$ cat src/rtl/i2c_slave_ctrl.sv
// Byte-level I2C slave: pin conditioning, START/STOP detection, address match,
// and write/read byte sequencing towards the register bank.
module i2c_slave_ctrl #(
    parameter logic [6:0] SLAVE_ADDR = 7'h50,
    parameter int         SYNC_LEN   = 2,
    parameter int         FILTER_LEN = 3
) (
    input  logic       clk,
    input  logic       rst_n,
    input  logic       scl_i,
    input  logic       sda_i,
    output logic       sda_oe,
    output logic       busy,
    output logic       rx_valid,
    output logic [7:0] rx_data,
    output logic       tx_req,
    input  logic [7:0] tx_data,
    output logic [2:0] state_dbg
);

    localparam int FCW = (FILTER_LEN > 1) ? $clog2(FILTER_LEN) : 1;

    typedef enum logic [2:0] {
        S_IDLE, S_ADDR, S_ADDR_ACK, S_WR, S_WR_ACK, S_RD, S_RD_ACK, S_WAIT
    } state_t;

    logic [SYNC_LEN-1:0] scl_sync, sda_sync;
    logic [FCW-1:0]      scl_cnt, sda_cnt;
    logic                scl_f, sda_f, scl_d, sda_d;
    logic                scl_s, sda_s;

    assign scl_s = scl_sync[SYNC_LEN-1];
    assign sda_s = sda_sync[SYNC_LEN-1];

    // The filtered line follows the synchroniser only after FILTER_LEN equal
    // differing samples; any sample matching the current value restarts the count.
    always_ff @(posedge clk or negedge rst_n) begin
        if (!rst_n) begin
            scl_sync <= '1;
            sda_sync <= '1;
            scl_f    <= 1'b1;
            sda_f    <= 1'b1;
            scl_d    <= 1'b1;
            sda_d    <= 1'b1;
            scl_cnt  <= '0;
            sda_cnt  <= '0;
        end else begin
            scl_sync <= {scl_sync[SYNC_LEN-2:0], scl_i};
            sda_sync <= {sda_sync[SYNC_LEN-2:0], sda_i};
            scl_d    <= scl_f;
            sda_d    <= sda_f;
            if (scl_s == scl_f) begin
                scl_cnt <= '0;
            end else if (scl_cnt == FCW'(FILTER_LEN - 1)) begin
                scl_f   <= scl_s;
                scl_cnt <= '0;
            end else begin
                scl_cnt <= scl_cnt + FCW'(1);
            end
            if (sda_s == sda_f) begin
                sda_cnt <= '0;
            end else if (sda_cnt == FCW'(FILTER_LEN - 1)) begin
                sda_f   <= sda_s;
                sda_cnt <= '0;
            end else begin
                sda_cnt <= sda_cnt + FCW'(1);
            end
        end
    end

    logic scl_rise, scl_fall, start_det, stop_det;

    assign scl_rise  = scl_f & ~scl_d;
    assign scl_fall  = ~scl_f & scl_d;
    assign start_det = scl_f & scl_d & ~sda_f & sda_d;
    assign stop_det  = scl_f & scl_d & sda_f & ~sda_d;

    state_t     state, state_nxt;
    logic [3:0] bit_cnt, bit_cnt_nxt;
    logic [6:0] shreg, shreg_nxt;
    logic       rw, rw_nxt;
    logic       oe_nxt, busy_nxt, rx_valid_nxt;
    logic [7:0] rx_data_nxt;
    logic       tx_load, tx_load_nxt;

    always_ff @(posedge clk or negedge rst_n) begin
        if (!rst_n) begin
            state    <= S_IDLE;
            bit_cnt  <= '0;
            shreg    <= '0;
            rw       <= 1'b0;
            sda_oe   <= 1'b0;
            busy     <= 1'b0;
            rx_valid <= 1'b0;
            rx_data  <= '0;
            tx_load  <= 1'b0;
        end else begin
            state    <= state_nxt;
            bit_cnt  <= bit_cnt_nxt;
            shreg    <= shreg_nxt;
            rw       <= rw_nxt;
            sda_oe   <= oe_nxt;
            busy     <= busy_nxt;
            rx_valid <= rx_valid_nxt;
            rx_data  <= rx_data_nxt;
            tx_load  <= tx_load_nxt;
        end
    end

    // Register-bank strobes carry no back-pressure: rx_valid qualifies rx_data for
    // exactly one cycle, and tx_req demands tx_data be valid the following cycle.
    always_comb begin
        state_nxt    = state;
        bit_cnt_nxt  = bit_cnt;
        shreg_nxt    = shreg;
        rw_nxt       = rw;
        oe_nxt       = sda_oe;
        busy_nxt     = busy;
        rx_valid_nxt = 1'b0;
        rx_data_nxt  = rx_data;
        tx_load_nxt  = 1'b0;
        tx_req       = 1'b0;
        if (start_det) begin
            state_nxt   = S_ADDR;
            bit_cnt_nxt = '0;
            oe_nxt      = 1'b0;
            busy_nxt    = 1'b0;
        end else if (stop_det) begin
            state_nxt   = S_IDLE;
            bit_cnt_nxt = '0;
            oe_nxt      = 1'b0;
            busy_nxt    = 1'b0;
        end else begin
            case (state)
                S_ADDR: begin
                    if (scl_rise) begin
                        shreg_nxt   = {shreg[5:0], sda_f};
                        bit_cnt_nxt = bit_cnt + 4'd1;
                        if (bit_cnt == 4'd7) begin
                            rw_nxt      = sda_f;
                            bit_cnt_nxt = '0;
                            if (shreg == SLAVE_ADDR) begin
                                busy_nxt  = 1'b1;
                                state_nxt = S_ADDR_ACK;
                            end else begin
                                state_nxt = S_WAIT;
                            end
                        end
                    end
                end
                // First fall drives the ACK, the second ends the ninth clock.
                S_ADDR_ACK, S_WR_ACK: begin
                    if (scl_fall) begin
                        if (bit_cnt == 4'd0) begin
                            oe_nxt      = 1'b1;
                            bit_cnt_nxt = 4'd1;
                        end else begin
                            oe_nxt      = 1'b0;
                            bit_cnt_nxt = '0;
                            if (state == S_ADDR_ACK && rw) begin
                                tx_req      = 1'b1;
                                tx_load_nxt = 1'b1;
                                state_nxt   = S_RD;
                            end else begin
                                state_nxt = S_WR;
                            end
                        end
                    end
                end
                S_WR: begin
                    if (scl_rise) begin
                        shreg_nxt   = {shreg[5:0], sda_f};
                        bit_cnt_nxt = bit_cnt + 4'd1;
                        if (bit_cnt == 4'd7) begin
                            rx_data_nxt  = {shreg, sda_f};
                            rx_valid_nxt = 1'b1;
                            bit_cnt_nxt  = '0;
                            state_nxt    = S_WR_ACK;
                        end
                    end
                end
                S_RD: begin
                    if (tx_load) begin
                        shreg_nxt   = tx_data[6:0];
                        oe_nxt      = ~tx_data[7];
                        bit_cnt_nxt = '0;
                    end else if (scl_fall) begin
                        if (bit_cnt == 4'd7) begin
                            oe_nxt      = 1'b0;
                            bit_cnt_nxt = '0;
                            state_nxt   = S_RD_ACK;
                        end else begin
                            oe_nxt      = ~shreg[6];
                            shreg_nxt   = {shreg[5:0], 1'b0};
                            bit_cnt_nxt = bit_cnt + 4'd1;
                        end
                    end
                end
                // bit_cnt=1 records that the master acknowledged on this ninth clock.
                S_RD_ACK: begin
                    if (scl_rise) begin
                        if (!sda_f) begin
                            bit_cnt_nxt = 4'd1;
                        end else begin
                            oe_nxt    = 1'b0;
                            state_nxt = S_WAIT;
                        end
                    end else if (scl_fall && bit_cnt == 4'd1) begin
                        bit_cnt_nxt = '0;
                        tx_req      = 1'b1;
                        tx_load_nxt = 1'b1;
                        state_nxt   = S_RD;
                    end
                end
                S_IDLE, S_WAIT: begin
                end
                default: state_nxt = S_IDLE;
            endcase
        end
    end

    assign state_dbg = state;

endmodule

$ cat config.mk
export PLATFORM = asap7
export DESIGN_NAME = i2c_slave_ctrl
export DESIGN_NICKNAME = d
export VERILOG_FILES = /design/src/rtl/i2c_slave_ctrl.sv
export SDC_FILE = /design/constraint.sdc
export NUM_CORES = 1
export LEC_CHECK = 0
export BUFFER_PORTS_ARGS = -buffer_cell BUFx2_ASAP7_75t_R
export CORE_MARGIN = 1.5
export CORE_UTILIZATION = 50
export CORNER = TC
export CTS_CLUSTER_SIZE = 30
export DETAILED_ROUTE_END_ITERATION = 10
export GPL_ROUTABILITY_DRIVEN = 0
export PLACE_DENSITY = 0.77
export SYNTH_ARGS = -nofsm -noshare
export SYNTH_HDL_FRONTEND = slang
export SYNTH_SLANG_ARGS = --single-unit
$ cat constraint.sdc
# times in ps, capacitances in fF
create_clock -name clk -period 315 [get_ports clk]
set_input_delay 63 -clock clk [delete_from_list [all_inputs] [get_ports clk]]
set_output_delay 63 -clock clk [all_outputs]
set_load 5 [all_outputs]
## Word level (Yosys, flattened, before mapping)

Cells that the tools add are included.

- Reduce and logical (&&, ||, !) cells: 22
- Muxes and demuxes: 67
- Bitwise gates (word level): 17
- Add/sub/neg operators: 3
- Eq/ne operators: 32

Operator list:

| operator | number |
|---|---|
| 3-bit two-way mux | 16 |
| 4-bit inequality test, second input constant | 11 |
| 4-bit two-way mux | 10 |
| 1-bit two-way mux | 28 |
| 7-bit two-way mux | 4 |
| 5-bit inequality test, second input constant | 4 |
| 4-bit one-hot mux with 4 select lines | 1 |
| 3-bit one-hot mux with 5 select lines | 1 |
| 5-bit AND reduction | 3 |
| 7-bit one-hot mux with 2 select lines | 1 |
| 12-bit AND reduction | 1 |
| 6-bit AND reduction | 2 |
| 3-bit nonzero test | 4 |
| 1-bit NOT | 10 |
| 3-bit equality test, second input constant | 3 |
| 2-bit two-way mux | 4 |
| 1-bit bitwise AND | 7 |
| 7-bit equality test, second input constant | 1 |
| 7-bit nonzero test | 1 |
| 3-bit by 2-bit equality test with 1-bit output, second input constant | 2 |
| 3-bit inequality test, second input constant | 2 |
| 6-bit nonzero test | 1 |
| 5-bit nonzero test | 1 |
| 2-bit by 1-bit adder with 2-bit output, second input constant | 2 |
| 16 further kinds | 21 |

- Input bits: 12
- Logic and storage cells: 158
- Flip-flop bits (word level): 39

## Longest topological paths before layout

Gate-level depths: netlist of the first run.

- Depth after elaboration: 8
- Depth in mapped cells: 8
- Depth with buffers taken out: 6

## Worst setup path before layout of the first run

No wires, ideal clock.

- Kind: flip-flop to flip-flop
- Start point: register sda_f
- End point: register shreg[6]
- Cell stages (with the launch flop): 9
- Required time: 289.6 ps
- Buffers on the path: 2
- Arrival: 272.0 ps
- Period minus slack after synthesis: 297.4 ps
- Path slack: 17.6 ps
- Setup time: 25.4 ps
- Path through: DFFASRHQNx1 > BUFx6f > XNOR2x1 > OR3x1 > BUFx6f > OA211x2 > AND2x4 > OA211x2 > AOI21x1

- Longest elaborated chain between the ends: 5
- Elaborated cells on any way between the ends: 8
- Those cells by class: bitwise: 7; reduce/logical: 1

RTL lines:

| element | RTL line | RTL |
|---|---|---|
| start, declared | 29 | `logic scl_f, sda_f, scl_d, sda_d;` |
| start signal, assigned | 63 | `sda_f <= sda_s;` |
| 1-bit NOT | 75 | `assign start_det = scl_f & scl_d & ~sda_f & sda_d;` |
| 1-bit bitwise AND (2 in series) | 75 |  |
| 1-bit NOT (no line) | - |  |
| 6-bit AND reduction (no line) (*) | - |  |
| end signal, assigned | 100 | `shreg <= shreg_nxt;` |
| end, declared | 80 | `logic [6:0] shreg, shreg_nxt;` |

Every way passes the cells marked *; elsewhere a longest branch is shown, timed or not.
A chain may end at the register's enable or synchronous reset.

## Worst setup path after layout of the first run

- Start point: register state[2] (netlist: state_dbg[2])
- End point: register state[1] (netlist: state_dbg[1])

- Longest elaborated chain between the ends: 8
- Elaborated cells on any way between the ends: 27
- Those cells by class: eq/ne: 17; mux: 6; reduce/logical: 4

RTL lines:

| element | RTL line | RTL |
|---|---|---|
| start, declared | 78 | `state_t state, state_nxt;` |
| start signal, assigned | 98 | `state <= state_nxt;` |
| 3-bit by 2-bit equality test with 1-bit output | 134, 160 |  |
| 1-bit logical AND | 160 | `if (state == S_ADDR_ACK && rw) begin` |
| 3-bit two-way mux | 160 |  |
| 3-bit two-way mux | 154 | `if (bit_cnt == 4'd0) begin` |
| 3-bit two-way mux | 153 | `if (scl_fall) begin` |
| 3-bit one-hot mux with 5 select lines | 134 | `case (state)` |
| 3-bit two-way mux | 128 | `end else if (stop_det) begin` |
| 3-bit two-way mux | 123 | `if (start_det) begin` |

Several ways; a longest one is shown, not always the timed one. The select of a mux whose other input is x is not followed.

==> results of run 1 <==
cell families after synthesis:
family | Yosys count
AND/OR/NAND/NOR | 83
buffers and inverters | 50
XOR/XNOR | 5
AO/OA/AOI/OAI | 60
other | 1
flip-flops | 39
repair_timing:
| item | CTS | global route |
|---|---|---|
| setup endpoints to repair | 1 | 12 |
| setup buffers | 5 | 4 |
| pin swaps | 3 | 3 |
| hold buffers | 0 | 2 |
| resized for setup | 7 | 1 |
| hold endpoints to repair | 0 | 2 |
cells in the mapped netlist:
cell type	count	area, um2
BUFx3	2	0.175
OR3x1	6	0.525
XNOR2x1	1	0.175
INVx3	1	0.0729
TIEHIx1	1	0.0437
AO21x1	6	0.525
OR4x2	1	0.117
AND3x2	2	0.204
INVx2	2	0.117
BUFx6f	4	0.583
OR2x2	3	0.262
NOR3x1	2	0.321
NAND2x1	26	2.27
AO32x1	1	0.117
AND2x2	6	0.525
AO22x1	1	0.131
AND3x1	16	1.40
NOR2x1	4	0.350
OR4x1	10	1.02
OAI21x1	4	0.467
OA31x2	2	0.437
XOR2x2	3	0.481
AND5x1	2	0.233
DFFASRHQNx1	39	14.8
XNOR2x2	1	0.160
OA211x2	11	1.28
AND4x1	2	0.204
NAND2x2	1	0.146
AND2x4	1	0.146
BUFx4f	4	0.467
OA21x2	20	2.04
AOI21x1	8	0.933
BUFx2	3	0.219
AND4x2	1	0.117
AO221x1	5	0.729
AO211x2	1	0.233
INVx1	34	1.49
OAI22x1	1	0.146
final cells by class:
type                            count  area [um2]
Tie cell                           39        1.71
Multi-Input combinational cell    148        15.8
Fill cell                         332        23.5
Tap cell                           58        1.69
Clock buffer                        7       0.642
Clock inverter                      1      0.0875
Sequential cell                    39        14.8
Inverter                           37        1.75
Timing Repair Buffer               47        3.92
state kept, by name, indices dropped and copies added, names as in the netlist, 2 cells and up:
name / cells
bit_cnt: 4
rx_data: 8
scl_cnt: 2
scl_sync: 2
sda_cnt: 2
sda_sync: 2
shreg: 7
state_dbg: 3
worst min path at each step:
stage,depth (start not counted),from,slack (ps),to
detailed placement,1,sda_sync[0]$_DFF_PN1_,48,sda_sync[1]$_DFF_PN1_
finish,1,rst_n,11,scl_cnt[0]$_DFF_PN0_
floorplan,0,rst_n,36,scl_d$_DFF_PN1_
global route,1,rst_n,6,scl_cnt[0]$_DFF_PN0_
global placement,1,sda_sync[0]$_DFF_PN1_,47,sda_sync[1]$_DFF_PN1_
CTS,1,scl_i,0.04,scl_sync[0]$_DFF_PN1_
per-stage QoR:
step | worst slack (ps) | cell area (um2) | util | power, mW
after detailed placement | 16.0 | 38.5 | 0.603 | 0.698
after global placement | 15.8 | 38.5 | 0.603 | 0.693
final | -21.9 | 40.3 | 0.632 | 0.815
after floorplan | 17.6 | 35.3 | - | 0.644
after global routing | -31.1 | 40.3 | 0.632 | 0.844
after CTS | -22.5 | 39.8 | 0.623 | 0.795
worst max-delay path, cell delays in order (launching register included):
cell         delay [ps]
DFFASRHQNx1          66
BUFx6f               24
BUFx3                33
XOR2x2               40
AND3x2               21
AO221x1              30
OR4x2                57
NAND2x1              16
AND3x2               29
where the power goes:
group	switching (mW)	internal, mW	leakage (nW)	total [mW]
Combinational	0.268	0.249	21.1	0.517
Clock	0.0485	0.0340	0.819	0.0825
Sequential	0.0396	0.176	6.45	0.215
Total	0.356	0.459	28.4	0.815
routing by layer:
metal	vias up	GRT usage	routed length (um)
M7	-	0	0
M6	0	0	0
M5	2	0.0190	23
M4	24	0.0239	70
M3	169	0.131	318
M2	1331	0.152	244
M1	928	-	-
==> key figures, run 1 <==
Status
  – Outcome: finished, violations left
  – Violated checks: negative setup slack

Floorplanning
  – CORE AREA: 63.8 um2
  – Initial Util: 0.527
  – Die area: 126 um2
  – Die height: 11.2 um
  – Die width: 11.2 um
  – Row Count: 29
  – IO Count: 27

Clocking
  – Clock Tree Buf Depth: 2
  – CTS tree: done
  – Clock Latency Late Sink: 55 ps
  – Clock tree sinks: 39
  – Clk slew on worst S/H paths: 37 ps
  – CTS Buf Count: 5
  – H-tree levels: 2
  – Root buf cell: BUFx2

Yosys
  – Cells after Synth: 238
  – Post-synthesis xor/xnor area fraction: 0.0243
  – Sequential-to-total area share from yosys stat: 0.439
  – Compound-Gate Fraction of Synth Area: 0.209
  – Mapped Avg Cell Area: 0.141 um2
  – Simple-Gate Fraction of Synth Area: 0.233
  – #FFs+latches synth: 39
  – Ys Warns: 1
  – Synth cell types: 38
  – Synth Cell Area: 33.7 um2
  – Post-synthesis adder-cell area fraction: 0
  – Largest family of logic cells by synthesized area: simple AND/OR/NAND/NOR gates

Placed design
  – # port buffers: 26
  – DP HPWL: 488 um
  – Placed Cells: 357

Setup path
  – CP Capture Type: flip-flop
  – Worst-path fanout max: 16
  – Critical path origin: state_dbg[2]$_DFFE_PN0P_
  – Worst Setup EP: state_dbg[1]$_DFFE_PN0P_
  – R2R Path Start: state_dbg[2]$_DFFE_PN0P_
  – Critical Path AT: 375 ps
  – Terminus of the critical flop-to-flop path: state_dbg[1]$_DFFE_PN0P_
  – WP data required: 353 ps
  – Worst R2R Path Depth: 8
  – Flop-to-flop setup slack: -22 ps
  – Crit Path Class: reg -> reg
  – Startpoint Class: flip-flop

STA
  – RSZ-0062 raised after global routing: yes
  – Final period util: 1.07
  – Final Skew: 5.89 ps
  – Hold Slack: 10.7 ps
  – Slew @ Worst Pin: 104 ps
  – Final min period: 337 ps
  – Worst rel slew slack: 0.676
  – Hold Violations, Final: 0
  – PnR worst setup slack: -21.9 ps
  – Achievable Freq: 2970 MHz
  – Fin. max-slew vios: 0
  – Setup violations, final: 10
  – Sum Neg Setup Slack: -117 ps

Route
  – Post-DRT Antenna Nets: 0
  – Final wirelength: 656 um
  – Drt drc: 0
  – Avg WL per Cell: 1.74 um
  – Via count: 2,454
  – Drt pass-1 iters: 4
  – Via density: 6.53
  – DRT iter0 DRCs: 51

Power
  – Leak pwr: 28.4 nW
  – Peak VDD IR: 4680 uV
  – Power density cells: 20,200 nW/um2

Finish
  – Highest-count cells in the layout ignoring fill and taps: DFFASRHQNx1 (39), TIEHIx1 (39), INVx1 (33), BUFx2 (33), NAND2x1 (25)
  – Layout Nets: 329
  – ANT cells: 0
  – Area grow syn2layout: 19.9%
  – Fin cells: 376
  – Share of layout cells above drive strength 1: 0.355

Run
  – # Max-Cap Violations: 0

Global route
  – Overall routing resource usage: 0.0668
  – First-pass GRT wire length: 1090 um
  – Total grt overflow: 0
  – Largest net degree at the start of global routing: 26
  – Vias in the first global route: 2,282

Min path
  – Hold/Removal Path Class: in -> async
(Power assumes the default switching activity.)
==> run 2, diff against run 1 <==
--- a/config.mk
+++ b/config.mk
@@ -12,7 +12,7 @@
 export CTS_CLUSTER_SIZE = 30
 export DETAILED_ROUTE_END_ITERATION = 10
 export GPL_ROUTABILITY_DRIVEN = 0
-export PLACE_DENSITY = 0.77
+export PLACE_DENSITY = 0.76
 export SYNTH_ARGS = -nofsm -noshare
 export SYNTH_HDL_FRONTEND = slang
 export SYNTH_SLANG_ARGS = --single-unit
==> run 2 against run 1 <==
Effect of this change:
- the flow still finishes with violations (negative setup slack)
- first-iteration DRC count fell by 20%
- non-clock buffer count grew 4
- sequential share of layout area shrank 0.60 points
- critical path depth fell by 1
- global-route usage fell by 0.43 points
- total power up 3.0%
- clock power is 3.5% higher
- worst setup slack got worse by 0.84 ps
- final cell count up 1.1%
- combinational power up 4.1%
- design area increased by 1.7%
==> key figures, run 2 (synthesized netlist as in run 1, its figures left out) <==
Setup path
  – WP data required: 252 ps
  – Critical Path AT: 275 ps
  – Startpoint Class: flip-flop
  – Crit Path Class: reg -> out
  – Terminus of the critical flop-to-flop path: state_dbg[1]$_DFFE_PN0P_
  – Slowest CP cell: DFFASRHQNx1
  – CP Buf/Inv Count: 4
  – Worst-path fanout max: 7
  – R2R Path Start: state_dbg[2]$_DFFE_PN0P_
  – CP Capture Type: output pin
  – Cell chain of the critical path: BUFx6f > INVx3 > NAND2x2 > OR4x1 > INVx1 > AO21x1 > BUFx3
  – Worst stage delay on the critical path: 73 ps
  – Flop-to-flop setup slack: -19 ps
  – CP top delay family: buffers and inverters
  – Worst R2R Path Depth: 9

STA
  – PnR worst setup slack: -22.7 ps
  – Final Skew: 6.41 ps
  – Slew @ Worst Pin: 122 ps
  – Hold Violations, Final: 0
  – Achievable Freq: 2960 MHz
  – Hold Slack: 16.9 ps
  – Worst rel slew slack: 0.617
  – Setup violations, final: 10
  – RSZ-0062 raised after global routing: yes
  – Final period util: 1.07
  – Fin. max-slew vios: 0
  – Final min period: 338 ps

Finish
  – Max reg flops: 8
  – Share of layout cells above drive strength 1: 0.370
  – Highest-count cells in the layout ignoring fill and taps: DFFASRHQNx1 (39), TIEHIx1 (39), INVx1 (33)
  – Fin area: 41.0 um2
  – Layout Nets: 333
  – Most flops, register: rx_data
  – ANT cells: 0
  – Area grow syn2layout: 21.9%
  – Regs by FF count: rx_data (8), shreg (7), bit_cnt (4)

Floorplanning
  – CORE AREA: 63.8 um2
  – Initial Util: 0.527
  – IO Count: 27
  – Die area: 126 um2
  – Row Count: 29
  – Die width: 11.2 um
  – Die height: 11.2 um

Route
  – DRT iter0 DRCs: 41
  – Final wirelength: 645 um
  – Drt pass-1 iters: 4
  – Via density: 6.46
  – Avg WL per Cell: 1.70 um
  – Post-DRT Antenna Nets: 0
  – Drt drc: 0
  – Via count: 2,453

Clocking
  – H-tree levels: 2
  – Clock tree sinks: 39
  – Clock Latency Late Sink: 56 ps
  – CTS Buf Count: 5
  – CTS tree: done
  – Clk slew on worst S/H paths: 40 ps
  – Clock Tree Buf Depth: 2
  – Root buf cell: BUFx2

Global route
  – Overall routing resource usage: 0.0625
  – Total grt overflow: 0
  – First-pass GRT wire length: 1010 um
  – Largest net degree at the start of global routing: 27
  – Vias in the first global route: 2,162

Min path
  – Min-delay src: sda_i
  – Hold/Removal Path Class: in -> reg
  – Hold Path Sink: sda_sync[0]$_DFF_PN1_
  – Min-Delay Path Depth: 2

Status
  – Outcome: finished, violations left
  – Violated checks: negative setup slack

Run
  – # Max-Cap Violations: 0

Power
  – Power density cells: 20,500 nW/um2
  – Peak VDD IR: 5790 uV
  – Leak pwr: 29.3 nW

Placed design
  – # port buffers: 26
  – DP HPWL: 475 um
  – Placed inst area: 38.6 um2
==> run 2: area by class of cell <==
type | instances | area, um2
clock buffers | 6 | 0.569
clock inverters | 2 | 0.175
fillers | 371 | 22.8
inverters | 37 | 1.74
multi-input cells | 148 | 15.9
flip-flops and latches | 39 | 14.8
well taps | 58 | 1.69
tie cells | 39 | 1.71
repair buffers | 51 | 4.42
==> run 2: worst reg2reg max path: stages (launching register included) <==
cell and delay, ps:
DFFASRHQNx1 67, BUFx6f 24, BUFx3 21, BUFx12f 19, XOR2x2 33, AND3x2 21, AO221x1 30, OR4x2 57
NAND2x1 19, AND3x2 29
==> run 2: worst max path at each step <==
| stage | slack (ps) | endpoint | from | cells past startpoint |
|---|---|---|---|---|
| after floorplan | 18 | shreg[6]$_DFFE_PN0P_ | sda_f$_DFFE_PN1P_ | 8 |
| after global placement | 19 | state_dbg[1]$_DFFE_PN0P_ | bit_cnt[0]$_DFFE_PN0P_ | 6 |
| after detailed placement | 17 | state_dbg[1]$_DFFE_PN0P_ | bit_cnt[0]$_DFFE_PN0P_ | 6 |
| after CTS | -24 | tx_req | state_dbg[2]$_DFFE_PN0P_ | 7 |
| after global routing | -33 | tx_req | state_dbg[2]$_DFFE_PN0P_ | 7 |
| final | -23 | tx_req | state_dbg[1]$_DFFE_PN0P_ | 7 |
==> run 2: power breakdown <==
| part | switching (mW) | total (mW) | internal, mW | leakage [nW] |
|---|---|---|---|---|
| sequential | 0.0401 | 0.216 | 0.176 | 6.45 |
| clock | 0.0526 | 0.0854 | 0.0328 | 0.853 |
| combinational | 0.271 | 0.538 | 0.267 | 22.0 |
==> run 2: through the flow <==
| stage | util | total power [mW] | TNS [ps] | worst slack (ps) | instances |
|---|---|---|---|---|---|
| finish | 0.642 | 0.839 | -92.9 | -22.7 | 380 |
| global route | 0.642 | 0.867 | -159 | -32.9 | 380 |
| CTS | 0.624 | 0.796 | -59.9 | -23.7 | 371 |
| detailed placement | 0.604 | 0.695 | 0 | 17.0 | 359 |
| global placement | 0.604 | 0.690 | 0 | 18.8 | 359 |
| floorplan | - | 0.644 | 0 | 17.6 | 276 |
==> run 2: per-layer routing <==
layer | global-route usage | routed length, um | up-vias
M1 | - | - | 936
M2 | 0.141 | 243 | 1371
M3 | 0.127 | 327 | 123
M4 | 0.0178 | 51 | 23
M5 | 0.0173 | 22 | 0
M6 | 0 | 0 | 0
M7 | 0 | 0 | -
==> run 2: timing repair <==
item	CTS	global route
setup buffers	4	7
setup endpoints to repair	1	12
pin swaps	3	16
gates resized for setup	7	8
hold buffers	0	2
hold endpoints to repair	0	2
==> run 3, diff against run 2 <==
--- a/config.mk
+++ b/config.mk
@@ -6,13 +6,16 @@
 export NUM_CORES = 1
 export LEC_CHECK = 0
 export BUFFER_PORTS_ARGS = -buffer_cell BUFx2_ASAP7_75t_R
+export CAP_MARGIN = 20
 export CORE_MARGIN = 1.5
 export CORE_UTILIZATION = 50
 export CORNER = TC
 export CTS_CLUSTER_SIZE = 30
 export DETAILED_ROUTE_END_ITERATION = 10
 export GPL_ROUTABILITY_DRIVEN = 0
+export GPL_TIMING_DRIVEN = 0
 export PLACE_DENSITY = 0.76
+export SETUP_SLACK_MARGIN = 30.0
 export SYNTH_ARGS = -nofsm -noshare
 export SYNTH_HDL_FRONTEND = slang
 export SYNTH_SLANG_ARGS = --single-unit
==> run 3 against run 2 <==
Effect of this change:
- the flow still finishes with violations (negative setup slack)
- register-to-register slack better by 7 ps
- via count grew 5.8%
- global-route usage up 0.20 points
- critical path type unchanged
- critical endpoint unchanged
==> key figures, run 3 (synthesized netlist as in run 1, its figures left out) <==
Setup path
  – Cell chain of the critical path: BUFx6f > OR3x1 > OR4x1 > INVx1 > AO21x1 > BUFx3
  – Crit Path Class: reg -> out
  – R2R Path Start: state_dbg[2]$_DFFE_PN0P_
  – Worst stage delay on the critical path: 67 ps
  – Slowest CP cell: DFFASRHQNx1
  – Terminus of the critical flop-to-flop path: state_dbg[1]$_DFFE_PN0P_
  – Critical Path AT: 270 ps
  – Worst-path fanout max: 6
  – Startpoint Class: flip-flop
  – Flop-to-flop setup slack: -12 ps
  – WP data required: 252 ps
  – Worst R2R Path Depth: 9
  – CP Capture Type: output pin

Global route
  – Largest net degree at the start of global routing: 40
  – Total grt overflow: 0
  – Overall routing resource usage: 0.0645
  – First-pass GRT wire length: 1060 um
  – Vias in the first global route: 2,326

STA
  – RSZ-0062 raised after global routing: yes
  – Hold Slack: 19.6 ps
  – PnR worst setup slack: -17.9 ps
  – Final period util: 1.06
  – Worst rel slew slack: 0.401
  – Achievable Freq: 3000 MHz
  – Final Skew: 4.69 ps
  – Fin. max-slew vios: 0
  – Setup violations, final: 4
  – Final min period: 333 ps
  – Hold Violations, Final: 0
  – Slew @ Worst Pin: 192 ps

Route
  – M4 wire length: 68 um
  – Drt drc: 0
  – Drt pass-1 iters: 2
  – Post-DRT Antenna Nets: 0
  – DRT iter0 DRCs: 76
  – Avg WL per Cell: 1.68 um
  – Final wirelength: 660 um
  – Via density: 6.62
  – M3 wire len: 342 um
  – Via count: 2,596
  – WL M2: 235 um

Floorplanning
  – CORE AREA: 63.8 um2
  – Die height: 11.2 um
  – Die area: 126 um2
  – IO Count: 27
  – Initial Util: 0.527
  – Die width: 11.2 um
  – Row Count: 29

Finish
  – Max reg flops: 8
  – Highest-count cells in the layout ignoring fill and taps: DFFASRHQNx1 (39), TIEHIx1 (39), INVx1 (33)
  – Most flops, register: rx_data
  – Layout Nets: 345
  – Post-layout util: 0.668
  – Area grow syn2layout: 26.7%
  – Share of layout cells above drive strength 1: 0.392
  – ANT cells: 0
  – Regs by FF count: rx_data (8), shreg (7), bit_cnt (4)

Clocking
  – Clock Latency Late Sink: 55 ps
  – H-tree levels: 2
  – Root buf cell: BUFx2
  – CTS Buf Count: 5
  – CTS tree: done
  – Clock tree sinks: 39
  – Clk slew on worst S/H paths: 38 ps
  – Clock Tree Buf Depth: 2

Status
  – Violated checks: negative setup slack
  – Outcome: finished, violations left

Power
  – Leak pwr: 32.3 nW
  – Peak VDD IR: 4870 uV
  – Power density cells: 20,700 nW/um2

Min path
  – Hold Path Sink: scl_sync[0]$_DFF_PN1_
  – Min-delay src: scl_i
  – Hold/Removal Path Class: in -> reg
  – Min-Delay Path Depth: 2

Placed design
  – # port buffers: 26
  – DP HPWL: 451 um

Run
  – # Max-Cap Violations: 0
==> run 3: worst max-delay path by stage <==
stage,from,slack [ps],end,cells past startpoint
2_1_floorplan,sda_f$_DFFE_PN1P_,22,shreg[6]$_DFFE_PN0P_,8
3_3_place_gp,sda_f$_DFFE_PN1P_,10,shreg[3]$_DFFE_PN0P_,8
6_report,scl_d$_DFF_PN1_,-18,tx_req,6
5_1_grt,state_dbg[2]$_DFFE_PN0P_,-29,tx_req,7
3_5_place_dp,sda_f$_DFFE_PN1P_,9,shreg[6]$_DFFE_PN0P_,8
4_1_cts,state_dbg[2]$_DFFE_PN0P_,-18,tx_req,7
==> run 3: per-layer routing <==
layer	share of wire	GRT usage	up-vias
M1	-	-	959
M2	0.36	0.145	1416
M3	0.52	0.133	193
M5	0.020	0.0157	0
M4	0.10	0.0184	28
M6	0	0	0
M7	0	0	-
==> run 3: critical path, delay by kind of cell (launching register included) <==
| family | cells | cell delay, ps |
|---|---|---|
| and+or+nand+nor | 2 | 70 |
| DFF | 1 | 67 |
| buffers and inverters | 3 | 58 |
| AOI/OAI and AO/OA | 1 | 18 |
==> run 3: cell type report <==
type | instances | area, um2
plain buffers | 13 | 1.75
clock buffers | 7 | 0.642
clock inverters | 1 | 0.0875
fillers | 361 | 21.2
inverters | 37 | 1.75
multi-input cells | 148 | 16.1
flip-flops and latches | 39 | 14.8
well taps | 58 | 1.69
tie cells | 39 | 1.71
repair buffers | 50 | 4.08
==> run 3: report_power, final <==
part           switching [mW]  internal [mW]
Sequential             0.0379          0.176
Clock                  0.0504         0.0341
Combinational           0.284          0.300
==> run 3: per-stage QoR <==
step	total power, mW	TNS [ps]	instances	setup slack, ps	instance area, um2
3_5_place_dp	0.703	0	360	9.11	38.9
3_3_place_gp	0.700	0	360	9.89	38.9
2_1_floorplan	0.644	0	276	22.4	35.3
4_1_cts	0.840	-17.9	378	-17.9	41.1
5_1_grt	0.912	-69.2	392	-28.8	42.6
6_report	0.882	-40.6	392	-17.9	42.6
==> run 3: what timing repair did <==
| item | 4_1_cts | 5_1_grt |
|---|---|---|
| gates resized for setup | 17 | 10 |
| setup buffers | 10 | 12 |
| endpoints found under the setup margin | 21 | 25 |
| pin swaps | 7 | 14 |
| endpoints found under the hold margin | 0 | 2 |
| hold buffers | 0 | 2 |
